--- config.mk ---
export PLATFORM = asap7
export DESIGN_NAME = port_out_fifo
export DESIGN_NICKNAME = d
export VERILOG_FILES = /design/src/rtl/port_out_fifo.sv
export SDC_FILE = /design/constraint.sdc
export NUM_CORES = 1
export LEC_CHECK = 0
export BUFFER_PORTS_ARGS = -buffer_cell BUFx4_ASAP7_75t_R
export CAP_MARGIN = 10
export CORE_UTILIZATION = 60
export CORNER = BC
export CTS_BUF_LIST = BUFx16f_ASAP7_75t_R
export DETAILED_ROUTE_END_ITERATION = 10
export MAX_ROUTING_LAYER = M5
export PLACE_DENSITY = 0.92
export REMOVE_ABC_BUFFERS = 1
export SLEW_MARGIN = 20
export SYNTH_ARGS = -nofsm -noshare
export SYNTH_HDL_FRONTEND = slang
export SYNTH_SLANG_ARGS = --single-unit
--- constraint.sdc ---
# times in ps, capacitances in fF
create_clock -name clk -period 297 [get_ports clk]
set_input_delay 0 -clock clk [delete_from_list [all_inputs] [get_ports clk]]
set_output_delay 0 -clock clk [all_outputs]
set_load 1 [all_outputs]
--- src/rtl/port_out_fifo.sv ---
// Output-port word FIFO: class-checked push, first-word fall-through pop,
// one-cycle error pulses and a saturating count of rejected words.
module port_out_fifo #(
  parameter int DATA_SIZE  = 10,
  parameter int FIFO_DEPTH = 4,
  parameter int CNT_SIZE   = 8
) (
  input  logic                 clk,
  input  logic                 reset,
  input  logic [DATA_SIZE-1:0] in_data,
  input  logic                 in_valid,
  output logic                 in_ready,
  output logic [DATA_SIZE-1:0] out_data,
  output logic                 out_valid,
  input  logic                 out_ready,
  output logic                 almost_full,
  output logic                 empty,
  output logic                 error_class,
  output logic                 error_overflow,
  output logic [CNT_SIZE-1:0]  drop_count
);
  localparam int                PTR_W    = $clog2(FIFO_DEPTH);
  localparam logic [PTR_W:0]    DEPTH_C  = (PTR_W+1)'(FIFO_DEPTH);
  localparam logic [PTR_W:0]    CNT_ONE  = (PTR_W+1)'(1);
  localparam logic [PTR_W-1:0]  PTR_ONE  = PTR_W'(1);
  localparam logic [CNT_SIZE-1:0] DROP_ONE = CNT_SIZE'(1);

  logic [DATA_SIZE-1:0] mem [FIFO_DEPTH];
  logic [PTR_W-1:0]     wr_ptr, rd_ptr;
  logic [PTR_W:0]       count;
  logic                 live;
  logic [1:0]           cls;
  logic                 full, legal, push, pop, class_hit, over_hit;

  assign cls         = in_data[DATA_SIZE-1 -: 2];
  assign legal       = (cls == 2'b00) || (cls == 2'b11);
  assign full        = (count == DEPTH_C);
  // live holds in_ready low until the first edge after reset release
  assign in_ready    = live && !full;
  assign out_valid   = (count != '0);
  assign empty       = !out_valid;
  assign almost_full = (count >= (DEPTH_C - CNT_ONE));
  assign out_data    = mem[rd_ptr];

  assign push      = in_valid && in_ready && legal;
  assign pop       = out_valid && out_ready;
  assign class_hit = in_valid && in_ready && !legal;
  assign over_hit  = in_valid && full;

  always_ff @(posedge clk or posedge reset) begin
    if (reset) begin
      for (int i = 0; i < FIFO_DEPTH; i++) mem[i] <= '0;
    end else if (push) begin
      mem[wr_ptr] <= in_data;
    end
  end

  always_ff @(posedge clk or posedge reset) begin
    if (reset) begin
      wr_ptr         <= '0;
      rd_ptr         <= '0;
      count          <= '0;
      live           <= 1'b0;
      error_class    <= 1'b0;
      error_overflow <= 1'b0;
      drop_count     <= '0;
    end else begin
      live           <= 1'b1;
      error_class    <= class_hit;
      error_overflow <= over_hit;
      if (push) wr_ptr <= wr_ptr + PTR_ONE;
      if (pop)  rd_ptr <= rd_ptr + PTR_ONE;
      if (push && !pop)      count <= count + CNT_ONE;
      else if (pop && !push) count <= count - CNT_ONE;
      if ((class_hit || over_hit) && (drop_count != '1))
        drop_count <= drop_count + DROP_ONE;
    end
  end
endmodule

; Word level (Yosys, flattened, before mapping)
; Cells that the tools add are included.
[totals]
memories = 0
ram_bits = 0
inputBits = 14
ff_bits = 58
romBits = 0
latch_bits = 0
elab_cells = 53
out_inout_bits = 24
[classes]
reduce_logical = 20
n_div = 0
addsub = 5
bitwise = 2
shift = 0
n_mul = 0
muxes = 8
n_eq_ne = 3
magnitude_cmp = 4
[op_table]
columns = op, count
row1 = 40-bit bitwise mux, 1
row2 = 10-bit two-way mux, 3
row3 = 10-bit binary-select mux with 2-bit select, 1
row4 = 10-bit demux with 2-bit select, 1
row5 = 1-bit logical AND, 10
row6 = 8-bit by 1-bit adder with 8-bit output (second input constant), 1
row7 = 8-bit != test (second input constant), 1
row8 = 3-bit >= comparator (second input constant), 2
row9 = 3-bit two-way mux, 2
row10 = 2-bit NOT with 3-bit output, 2
row11 = 1-bit logical NOT, 5
row12 = 2-bit by 1-bit adder with 2-bit output (second input constant), 2
row13 = 3-bit by 1-bit adder with 3-bit output (second input constant), 1
row14 = 3-bit == test (second input constant), 1
row15 = 3-bit by 2-bit >= comparator with 1-bit output (second input constant), 1
row16 = 3-bit by 1-bit less-than comparator with 1-bit output (second input constant), 1
row17 = 3-bit nonzero test, 1
row18 = 3-bit by 1-bit subtractor with 3-bit output (second input constant), 1
row19 = 2-bit == test (second input constant), 1
row20 = 2-bit logical NOT, 1
row21 = 1-bit logical OR, 2
row22 = 2-bit nonzero test, 1

; Depth between registers and ports, before layout
; Gate-level depths: netlist (run 1).
[logic_depth]
ltp_word = 9
ltp_mapped = 7
ltp_nobuf = 6

; Worst setup path before layout (run 1)
; Ideal clock, no wire load.
[synth_timing]
kind = flip-flop to flip-flop
startpoint = register count[0]
endpoint = register mem[0] (netlist name)
n_path_buf = 2
t_arrival_ps = 174.9
period_less_slack_ps = 189.5
t_required_ps = 282.4
setup_slack_ps = 107.5
stages_incl_launch_ff = 8
cell_sequence = DFFASRHQNx1 > BUFx6f > AND2x4 > AO211x2 > OR4x1 > BUFx6f > NAND2x1 > OA21x2
[synth_via]
elab_chain_cells = 5
[synth_rtl]
columns = item, line_no
row1 = from (decl), 30  ; logic [PTR_W:0] count;
row2 = from (signal assigned), 73  ; if (push && !pop) count <= count + CNT_ONE;
row3 = from (signal assigned), 74  ; else if (pop && !push) count <= count - CNT_ONE;
row4 = 3-bit == test, 37  ; assign full = (count == DEPTH_C);
row5 = 1-bit logical NOT, 39  ; assign in_ready = live && !full;
row6 = 1-bit logical AND, 39
row7 = 1-bit logical AND (2 in a row), 45  ; assign push = in_valid && in_ready && legal;
row8 = "to (signal, indexed assignment)", 54  ; mem[wr_ptr] <= in_data;
row9 = to (decl), 28  ; logic [DATA_SIZE-1:0] mem [FIFO_DEPTH];
; No other way between the ends.
; A chain may end at the register's enable or synchronous reset.

; Worst setup path in the final report (run 1)
[layout_timing]
startpoint = register count[0]
endpoint = register mem[25] (netlist name)
; The elaborated chain is that of the path after synthesis.

==> results of run 1 <==
==> per-stage QoR <==
step | setup slack [ps] | utilization [%] | hold WS [ps]
global route | 62.5 | 78.8 | 2.49
detailed placement | 76.5 | 71.7 | 20.5
global placement | 81.1 | 71.7 | 20.1
finish | 70.2 | 78.8 | 1.76
floorplan | 61.8 | - | -1.21
CTS | 71.0 | 78.8 | 0.494
==> flip-flops by register name, summed over array words and instances (netlist names) <==
name            flops
mem                40
drop_count          8
count               3
rd_ptr              2
wr_ptr              2
error_class         1
error_overflow      1
live                1
==> routing by layer <==
metal / global-route usage [%] / vias up / share of wire (%)
M6: - / 0 / 0
M7: - / - / 0
M3: 19.6 / 167 / 52
M1: - / 1118 / -
M5: 3.59 / 0 / 2.5
M2: 21.2 / 1621 / 36
M4: 2.65 / 23 / 9.3
==> layout make-up <==
type	instances	share of cell area (%)
flip-flops and latches	58	39.5
tie cells	59	4.64
multi-input cells	181	33.3
well taps	62	3.25
clock inverters	7	0.682
inverters	31	2.47
clock buffers	9	5.19
repair buffers	67	10.9
==> power groups by stage <==
stage | Clock (mW) | Combinational (mW) | Sequential, mW
floorplan | 0 | 0.556 | 0.647
global placement | 0 | 0.753 | 0.638
detailed placement | 0 | 0.764 | 0.641
CTS | 0.418 | 0.775 | 0.638
global route | 0.428 | 0.812 | 0.649
finish | 0.416 | 0.774 | 0.638
==> cells in the mapped netlist, types with 5 or more instances <==
| master | n |
|---|---|
| BUFx2 | 8 |
| OR4x1 | 7 |
| AO21x1 | 12 |
| DFFASRHQNx1 | 58 |
| OR2x2 | 10 |
| NAND2x1 | 53 |
| INVx1 | 30 |
| OA21x2 | 43 |
| OR3x1 | 5 |
| AND3x1 | 6 |
| OAI21x1 | 11 |
| OA211x2 | 10 |
| XNOR2x2 | 8 |
==> cells in the final DEF (no fill, tap or decap), types with 2 or more instances in the layout <==
cell type | Yosys | routed
AO21x1 | 12 | 12
AND3x1 | 6 | 6
INVx1 | 30 | 32
INVx2 | 1 | 6
BUFx3 | 4 | 6
BUFx2 | 8 | 24
BUFx4 | 0 | 37
TIEHIx1 | 1 | 59
OA21x2 | 43 | 43
NOR2x1 | 3 | 3
OR2x2 | 10 | 10
XNOR2x2 | 8 | 8
DFFASRHQNx1 | 58 | 58
OR3x1 | 5 | 5
XOR2x2 | 3 | 3
BUFx16f | 0 | 9
OAI21x1 | 11 | 11
OR4x1 | 7 | 7
XNOR2x1 | 2 | 2
AND2x2 | 2 | 2
NAND2x1 | 53 | 53
OA211x2 | 10 | 10
==> critical path, delay by kind of cell (launching register included) <==
kind | cells | cell delay (ps)
flops | 1 | 65
compound gates | 2 | 41
buf+inv | 1 | 27
simple gates | 3 | 70
==> worst paths after layout <==
kind,from,end,cells past startpoint
setup / recovery,count[0]$_DFFE_PP0P_,mem[25]$_DFFE_PP0P_,6
hold / removal,in_data[9],mem[29]$_DFFE_PP0P_,3
setup reg to reg,count[0]$_DFFE_PP0P_,mem[25]$_DFFE_PP0P_,6
hold reg to reg,drop_count[4]$_DFFE_PP0P_,drop_count[4]$_DFFE_PP0P_,1
max in group asynchronous,reset,mem[10]$_DFFE_PP0P_,3
min in group asynchronous,reset,mem[23]$_DFFE_PP0P_,3
==> cell families after synthesis <==
group / after synthesis / synth area share, %
xor gates and xnor gates: 13 / 4.89
other: 1 / 0.101
buffers and inverters: 46 / 6.27
and+or+nand+nor: 88 / 18.2
DFF: 58 / 50.8
AOI/OAI and AO/OA: 80 / 19.7
==> what timing repair did <==
action / 4_1_cts / 5_1_grt
hold buffers: 24 / 0
setup endpoints to repair: 0 / 0
hold endpoints to repair: 45 / 0
==> metrics, run 1 <==
Cell Chain, Critical Path AND2x4, AO211x2, OR4x1, BUFx3, NAND2x1, OA21x2; final setup fails 0; Slew Viols, Final 0; wire length on M2 between 200 and 300 um; post-CTS setup buffers 0; Power per Cell Area 32900 mW/mm2; M4 Routed Length between 70 and 80 um; vias in the first global route between 2000 and 3000; DRC viols 0; Int Power 1.26 mW; die height around 10 um; DR vias/cell 6.18; worst hold path type primary input to flop; CP peak stage delay ~65 ps; max cap viols 0; DP Area roughly 51 um2; DRT antenna net count 0; area occupied by multi-input gates between 15 and 20 um2; area of the die 110 um2; drt pass-1 iters 3; routed wire length a little under 800 um; # resized after CTS 0; Synth cell types 28; Rel. slew slack about three fifths; leakage power figure approximately 30 nW; clk sinks 58; CP max stage cell DFFASRHQNx1; clk buf depth 2; filler cell count in the final layout about 340; Final Hold Viols 0; Worst setup SP type flop; Clock Skews roughly 2.9 ps; nets between 400 and 500; non-filler instance count after layout approximately 470; register area share after synthesis roughly half; Skew-Pair Late Insertion Delay 36 ps; CTS buffer count 9; first-pass GRT wire length between 1000 and 1500 um; CP Capture Type flop; post-route cell area between 50 and 60 um2; r2r setup slk roughly 70 ps; wire length on M3 409 um; PortBufs 37; Max FO, Critical Path 20; Synth warnings 1; Yosys reg bits 58; via count approximately 3000; Least-Margin Pin Slew ~130 ps; Tot GR Track Use roughly 12%; Flop pwr share 34.9%; Switching Share between 30% and 40%; DP HPWL 504 um; clk root buf BUFx16f; Achievable Freq 4.41 GHz; GPL Wtd Cong around 0.59; RSZ-0062 raised after global routing no; critical path class flop to flop; Area Growth Syn to Fin 28.5%; core area between 70 and 80 um2; Comb power frac 42.3%; TNS Setup 0 ps; clock power share roughly 23%; status complete, no violations; wire length per cell around 1.7 um; top-area cell type share of the netlist area 50.8%; IO Pins 38; Gate Count Post-Synth between 200 and 300; main flop type after synthesis DFFASRHQNx1; TritonCTS clock tree built; Final Critical Period between 200 and 250 ps; Worst EP arrival ~250 ps; maximum vdd drop roughly 8300 uV; sequential cell area ~22 um2; die width 10.5 um; Starting DRT DRC Count 68; Remaining Overflow, GRT 0; Initial Utilization between 60% and 70%; H-Tree Level Count 3; top cells by area, synth DFFASRHQNx1, NAND2x1, OA21x2; crit share post-route between 70% and 80%; share of layout cells above drive strength 1 about two fifths; post-synth top area cell DFFASRHQNx1; Worst-path clk slew between 7 and 8 ps; ys async rst share between 90% and 100%; Worst EP required approximately 320 ps; placed cells ~430; Synth Cell Area roughly 43 um2; largest net degree at the start of global routing ~60; Net Sw Power roughly 0.57 mW; total power draw 1.83 mW; Post-Syn Area per Cell 0.151 um2; Site Rows 31; # diodes 0
(Power assumes the default switching activity.)
==> inputs of run 2 (changes only) <==
--- a/config.mk
+++ b/config.mk
@@ -7,12 +7,12 @@
 export LEC_CHECK = 0
 export BUFFER_PORTS_ARGS = -buffer_cell BUFx4_ASAP7_75t_R
 export CAP_MARGIN = 10
-export CORE_UTILIZATION = 60
+export CORE_UTILIZATION = 59
 export CORNER = BC
 export CTS_BUF_LIST = BUFx16f_ASAP7_75t_R
 export DETAILED_ROUTE_END_ITERATION = 10
 export MAX_ROUTING_LAYER = M5
-export PLACE_DENSITY = 0.92
+export PLACE_DENSITY = 0.91
 export REMOVE_ABC_BUFFERS = 1
 export SLEW_MARGIN = 20
 export SYNTH_ARGS = -nofsm -noshare
==> constraint.sdc (replaced) <==
# times in ps, capacitances in fF
create_clock -name clk -period 210 [get_ports clk]
set_input_delay 0 -clock clk [delete_from_list [all_inputs] [get_ports clk]]
set_output_delay 0 -clock clk [all_outputs]
set_load 1 [all_outputs]
==> run 2 against run 1 <==
  * Worst setup slack got worse by 63 ps
  * Critical path type unchanged
  * Die area rose by 1.4%
  * Core utilization decreased by 0.16 points
  * Largest cell class unchanged
  * Critical endpoint is now mem[22]$_DFFE_PP0P_
  * Via count rose by 5.2%
  * Cell area increased by 1.1%
  * Highest routed layer unchanged
  * Sequential power rose by 37%
==> metrics, run 2 (synthesized netlist as in run 1, its figures left out) <==
RSZ-0062 raised after global routing no; filler cell count in the final layout 305 (-9.0%); area of the die 112 um2 (+1.4%); IO Pins 38 (unchanged); Slew Viols, Final 0 (unchanged); DR vias/cell 6.43 (+4.1%); max cap viols 0 (unchanged); most common cell after layout, fill and taps aside TIEHIx1; Final Hold Viols 0 (unchanged); Initial Utilization 60.6% (-0.78 points); Switching Share 31.4% (+0.36 points); Remaining Overflow, GRT 0 (unchanged); largest delay contributor family on the critical path flip-flops; CP max stage cell DFFASRHQNx1; nets 427 (+1.4%); Starting DRT DRC Count 66 (-2.9%); DRC viols 0 (unchanged); first-pass GRT wire length 1370 um (+0.37%); CTS buffer count 9 (unchanged); Flop pwr share 33.1% (-1.8 points); Worst EP required 231 ps (-86 ps); maximum vdd drop 12700 uV (+52%); CP peak stage delay 50 ps (-15 ps); Largest regs mem x40, drop_count x8, count x3; Reg with most FFs mem; Area Growth Syn to Fin 29.9%; wire length per cell 1.75 um (+5.5%); die width 10.6 um (+0.69%); clock power share 22.5% (-0.2 points); Worst-path clk slew 8 ps (about the same); Achievable Freq 4.92 GHz (+12%); Site Rows 31 (unchanged); # diodes 0 (unchanged); Comb power frac 44.4% (+2.1 points); DP HPWL 534 um (+6.0%); final core utilization 78.7% (-0.16 points); routed wire length 838 um (+6.6%); CP Capture Type flop; DRT antenna net count 0 (unchanged); sequential cell area 22.0 um2 (unchanged); TNS Setup 0 ps (unchanged); largest net degree at the start of global routing 59 (unchanged); Cell Chain, Critical Path INVx1, AO211x2, OR4x1, BUFx3, NAND2x1, OA21x2; die height 10.6 um (+0.69%); status complete, no violations; Max FO, Critical Path 14 (-30%); Worst EP arrival 224 ps (-23 ps); TritonCTS clock tree built; clk buf depth 2 (unchanged); Least-Margin Pin Slew 135 ps (+4.19 ps); clk root buf BUFx16f; clk sinks 58 (unchanged); PortBufs 37 (unchanged); leakage power figure 30.3 nW (+2.6%); critical path class flop to flop; core area 71.4 um2 (+1.3%); commonest non-fill, non-tap cells in the layout TIEHIx1, DFFASRHQNx1, NAND2x1; Int Power 1.81 mW (+44%); Clock Skews 2.49 ps (-0.449 ps); share of layout cells above drive strength 1 40.3% (+1.2 points); hold_ws 1.24 ps (-0.519 ps); drt pass-1 iters 3 (unchanged); post-route cell area 56.2 um2 (+1.1%); DP Area 51.3 um2 (+1.5%); Final Critical Period 203 ps (-23.6 ps); Buf/Inv on CP 2 (+1); hold path depth 3 (unchanged); worst hold path type primary input to flop; area occupied by multi-input gates 18.5 um2 (unchanged); Skew-Pair Late Insertion Delay 36 ps (about the same); Power per Cell Area 47000 mW/mm2 (+43%); crit share post-route 96.7% (+20 points); vias in the first global route 2919 (+0.27%); H-Tree Level Count 3 (unchanged); Net Sw Power 0.830 mW (+46%); final setup fails 0 (unchanged); CP Depth 6 (unchanged); R2R depth 6 (unchanged); via count 3080 (+5.2%); Tot GR Track Use 12.5% (+0.030 points); total power draw 2.64 mW (+45%); number of flip-flops in the largest register 40 (unchanged); Worst setup SP type flop; GPL Wtd Cong 0.571 (-3.1%); Rel. slew slack 57.9% (-1.3 points)
[run 2: cell count changes in the layout (fill, tap and decap cells not counted), sizes merged]
cell,before,now
INV,38,37
BUF,76,82
[run 2: worst paths after layout]
check | slack [ps] | from | endpoint
worst max-delay path | 7 | count[2]$_DFFE_PP0P_ | mem[22]$_DFFE_PP0P_
worst min-delay path | 1 | out_ready | rd_ptr[1]$_DFFE_PP0P_
worst max register to register | 7 | count[2]$_DFFE_PP0P_ | mem[22]$_DFFE_PP0P_
worst min register to register | 47 | drop_count[4]$_DFFE_PP0P_ | drop_count[4]$_DFFE_PP0P_
max in group asynchronous | 171 | reset | mem[29]$_DFFE_PP0P_
min in group asynchronous | 7 | reset | mem[33]$_DFFE_PP0P_
[run 2: power by group through the flow]
stage          Clock, mW  Sequential (mW)  Combinational, mW
2_1_floorplan          0            0.914              0.786
3_3_place_gp           0            0.870               1.13
3_5_place_dp           0            0.876               1.15
4_1_cts            0.594            0.873               1.17
5_1_grt            0.609            0.886               1.22
6_report           0.594            0.875               1.17
[run 2: what timing repair did]
action                     4_1_cts  5_1_grt
gates resized for setup          0        0
setup endpoints to repair        0        7
hold endpoints to repair        43        0
setup buffers                    0        1
hold buffers                    21        0
[run 2: area by class of cell]
cell class / count / share of cell area [%]
Timing Repair Buffer: 73 / 11.9
Clock buffer: 9 / 5.14
Inverter: 31 / 2.44
Clock inverter: 6 / 0.623
Tap cell: 62 / 3.22
Sequential cell: 58 / 39.1
Multi-Input combinational cell: 181 / 33.0
Tie cell: 59 / 4.59
[run 2: through the flow]
stage | instances | setup slack (ps)
2_1_floorplan | 329 | -25.2
3_3_place_gp | 442 | 14.8
3_5_place_dp | 442 | 8.93
4_1_cts | 478 | 5.77
5_1_grt | 479 | 2.16
6_report | 479 | 6.88
[run 2: worst min-delay path, stage by stage]
cell	delay (ps)
BUFx4	18
AND3x1	13
XNOR2x2	17
[run 2: per-layer routing]
metal	GRT usage (%)	wire, um
M7	-	0
M6	-	0
M5	3.61	30
M4	2.26	91
M3	20.1	438
M2	21.0	277
==> inputs of run 3 (changes only) <==
--- a/config.mk
+++ b/config.mk
@@ -10,10 +10,12 @@
 export CORE_UTILIZATION = 59
 export CORNER = BC
 export CTS_BUF_LIST = BUFx16f_ASAP7_75t_R
+export CTS_CLUSTER_SIZE = 28
 export DETAILED_ROUTE_END_ITERATION = 10
 export MAX_ROUTING_LAYER = M5
 export PLACE_DENSITY = 0.91
 export REMOVE_ABC_BUFFERS = 1
+export SETUP_SLACK_MARGIN = 15.0
 export SLEW_MARGIN = 20
 export SYNTH_ARGS = -nofsm -noshare
 export SYNTH_HDL_FRONTEND = slang
==> constraint.sdc (replaced) <==
# times in ps, capacitances in fF
create_clock -name clk -period 190 [get_ports clk]
set_input_delay 0 -clock clk [delete_from_list [all_inputs] [get_ports clk]]
set_output_delay 0 -clock clk [all_outputs]
set_load 1 [all_outputs]
==> run 3 against run 2 <==
  * The flow now finishes with violations (negative setup slack)
  * Cell area increased by 7.7%
  * Clock-buffer cell count unchanged
  * Critical path depth did not move
  * Routed wire length is 29% higher
  * Non-clock buffer count rose by 24
  * Sequential share of layout area down 2.8 points
  * Core utilization is 6.0 points higher
  * Flip-flop and latch count stayed put
  * Critical endpoint is now mem[37]$_DFFE_PP0P_
  * Highest routed layer unchanged
==> metrics, run 3 (synthesized netlist as in run 1, its figures left out) <==
status complete, but fails checks; failing checks negative setup slack; reg-to-reg critical path startpoint count[0]$_DFFE_PP0P_; first-pass GRT wire length 1490 um (+9.3%); number of flip-flops in the largest register 40 (unchanged); worst hold path type primary input to flop; Worst EP required 211 ps (-20 ps); Max FO, Critical Path 7 (-7); Clock Skews 3.95 ps (+1.45 ps); H-Tree Level Count 3 (unchanged); Net Sw Power 1.04 mW (+25%); CP max stage cell DFFASRHQNx1; wire length on M2 327 um (+18%); GPL Wtd Cong 0.572 (+0.21%); CP startpoint count[0]$_DFFE_PP0P_; DRC viols 0 (unchanged); CP Depth 6 (unchanged); critical path class flop to flop; r2r setup slk -1 ps (-8 ps); wire length on M3 572 um (+31%); Final Critical Period 191 ps (-12.2 ps); Reg with most FFs mem; final setup fails 8 (+8); Switching Share 32.8% (+1.4 points); Worst-path clk slew 8 ps (about the same); DR vias/cell 6.89 (+7.2%); share of layout cells above drive strength 1 48.1% (+7.8 points); die height 10.6 um (unchanged); Cell Chain, Critical Path AND2x4, AO211x2, OR4x1, BUFx6f, NAND2x1, OA21x2; Largest regs mem x40, drop_count x8, count x3; Skew-Pair Late Insertion Delay 37 ps (about the same); IO Pins 38 (unchanged); Worst setup SP type flop; most common cell after layout, fill and taps aside TIEHIx1; CP Capture Type flop; leakage power figure 35.8 nW (+18%); DP HPWL 548 um (+2.6%); Comb power frac 47.9% (+3.5 points); pre-CTS WS 7.54 ps (-1.39 ps); wire length per cell 2.15 um (+23%); routed wire length 1080 um (+29%); max cap viols 0 (unchanged); M4 Routed Length 139 um (+53%); nets 451 (+5.6%); Remaining Overflow, GRT 0 (unchanged); drt pass-1 iters 4 (+1); vias in the first global route 3028 (+3.7%); Area Growth Syn to Fin 39.8%; Starting DRT DRC Count 80 (+21%); Tot GR Track Use 14.0% (+1.4 points); via count 3466 (+13%); Slew Viols, Final 0 (unchanged); DRT antenna net count 0 (unchanged); CP peak stage delay 45 ps (-4 ps); Power per Cell Area 52300 mW/mm2 (+11%); PortBufs 37 (unchanged); Rel. slew slack 66.0% (+8.0 points); TNS Setup -3.67 ps (-3.67 ps); TritonCTS clock tree built; RSZ-0062 raised after global routing yes; crit share post-route 101% (+3.8 points); CTS buffer count 9 (unchanged); commonest non-fill, non-tap cells in the layout TIEHIx1, DFFASRHQNx1, OA21x2; R2R depth 6 (unchanged); clock power share 20.9% (-1.6 points); Achievable Freq 5.24 GHz (+6.4%); # diodes 0 (unchanged); clk buf depth 2 (unchanged); Worst Setup EP mem[37]$_DFFE_PP0P_; largest net degree at the start of global routing 32 (-46%); Worst EP arrival 212 ps (-12 ps); clk sinks 58 (unchanged); maximum vdd drop 14700 uV (+16%); filler cell count in the final layout 225 (-26%); core area 71.4 um2 (unchanged); r2r endpoint mem[37]$_DFFE_PP0P_; Flop pwr share 31.2% (-1.9 points); clk root buf BUFx16f; largest delay contributor family on the critical path simple AND/OR/NAND/NOR gates; area of the die 112 um2 (unchanged); Least-Margin Pin Slew 109 ps (-25.7 ps); setup ws final -0.960 ps (-7.84 ps); die width 10.6 um (unchanged); Final Hold Viols 0 (unchanged); Buf/Inv on CP 1 (-1); Initial Utilization 60.6% (unchanged); Site Rows 31 (unchanged); Int Power 2.13 mW (+17%)
-- run 3: cell types whose count changed in the layout (fill, tap and decap cells not counted), sizes merged --
cell,previous run,this run
BUF,82,106
-- run 3: through the flow --
| stage | hold slack (ps) | power [mW] | cells | cell area [um2] | util (%) |
|---|---|---|---|---|---|
| 2_1_floorplan | -1.21 | 1.88 | 329 | 44.5 | - |
| 6_report | 2.55 | 3.16 | 503 | 60.5 | 84.7 |
| 5_1_grt | 1.21 | 3.23 | 503 | 60.5 | 84.7 |
| 3_5_place_dp | 20.0 | 2.26 | 446 | 52.0 | 72.9 |
| 3_3_place_gp | 19.9 | 2.24 | 446 | 52.0 | 72.9 |
| 4_1_cts | 0.815 | 2.99 | 491 | 57.9 | 81.1 |
-- run 3: worst min path at each step --
| stage | startpoint | to | slack (ps) | cells after the start |
|---|---|---|---|---|
| 2_1_floorplan | in_valid | error_class$_DFF_PP0_ | -1 | 1 |
| 3_3_place_gp | in_valid | error_class$_DFF_PP0_ | 20 | 2 |
| 3_5_place_dp | in_valid | error_class$_DFF_PP0_ | 20 | 2 |
| 4_1_cts | out_ready | rd_ptr[1]$_DFFE_PP0P_ | 0.8 | 3 |
| 5_1_grt | in_data[9] | mem[39]$_DFFE_PP0P_ | 1 | 3 |
| 6_report | out_ready | rd_ptr[1]$_DFFE_PP0P_ | 3 | 3 |
-- run 3: timing repair --
item                                   CTS  global route
endpoints found under the hold margin   58             0
resized for setup                       12            38
pin swaps                                2            12
setup endpoints to repair               58            58
cloned                                   2             5
hold buffers                            22             0
setup buffers                            6             7
-- run 3: layer usage --
layer	part of all wire (%)	global-route usage, %	up-vias
M6	0	-	0
M4	13	1.97	44
M2	30	23.7	1908
M5	3.8	3.95	0
M1	-	-	1178
M3	53	22.6	336
M7	0	-	-
-- run 3: final cells by class --
class                           instances  area, um2  area share [%]
Clock inverter                          6      0.335           0.554
Tap cell                               62       1.81            2.99
Timing Repair Buffer                   97       9.54            15.8
Multi-Input combinational cell        181       19.9            32.9
Sequential cell                        58       22.0            36.3
Clock buffer                            9       2.89            4.77
Inverter                               31       1.44            2.39
Tie cell                               59       2.58            4.27
-- run 3: worst min-delay path, cell delays in order --
cell,delay [ps]
BUFx4,18
AND3x1,13
XNOR2x2,18
-- run 3: power groups by stage --
stage                     logic [mW]  registers, mW  clock network (mW)
final                           1.51          0.988               0.661
after floorplan                0.869           1.01                   0
after global placement          1.29          0.952                   0
after CTS                       1.38          0.959               0.658
after global routing            1.56          0.995               0.677
after detailed placement        1.31          0.957                   0
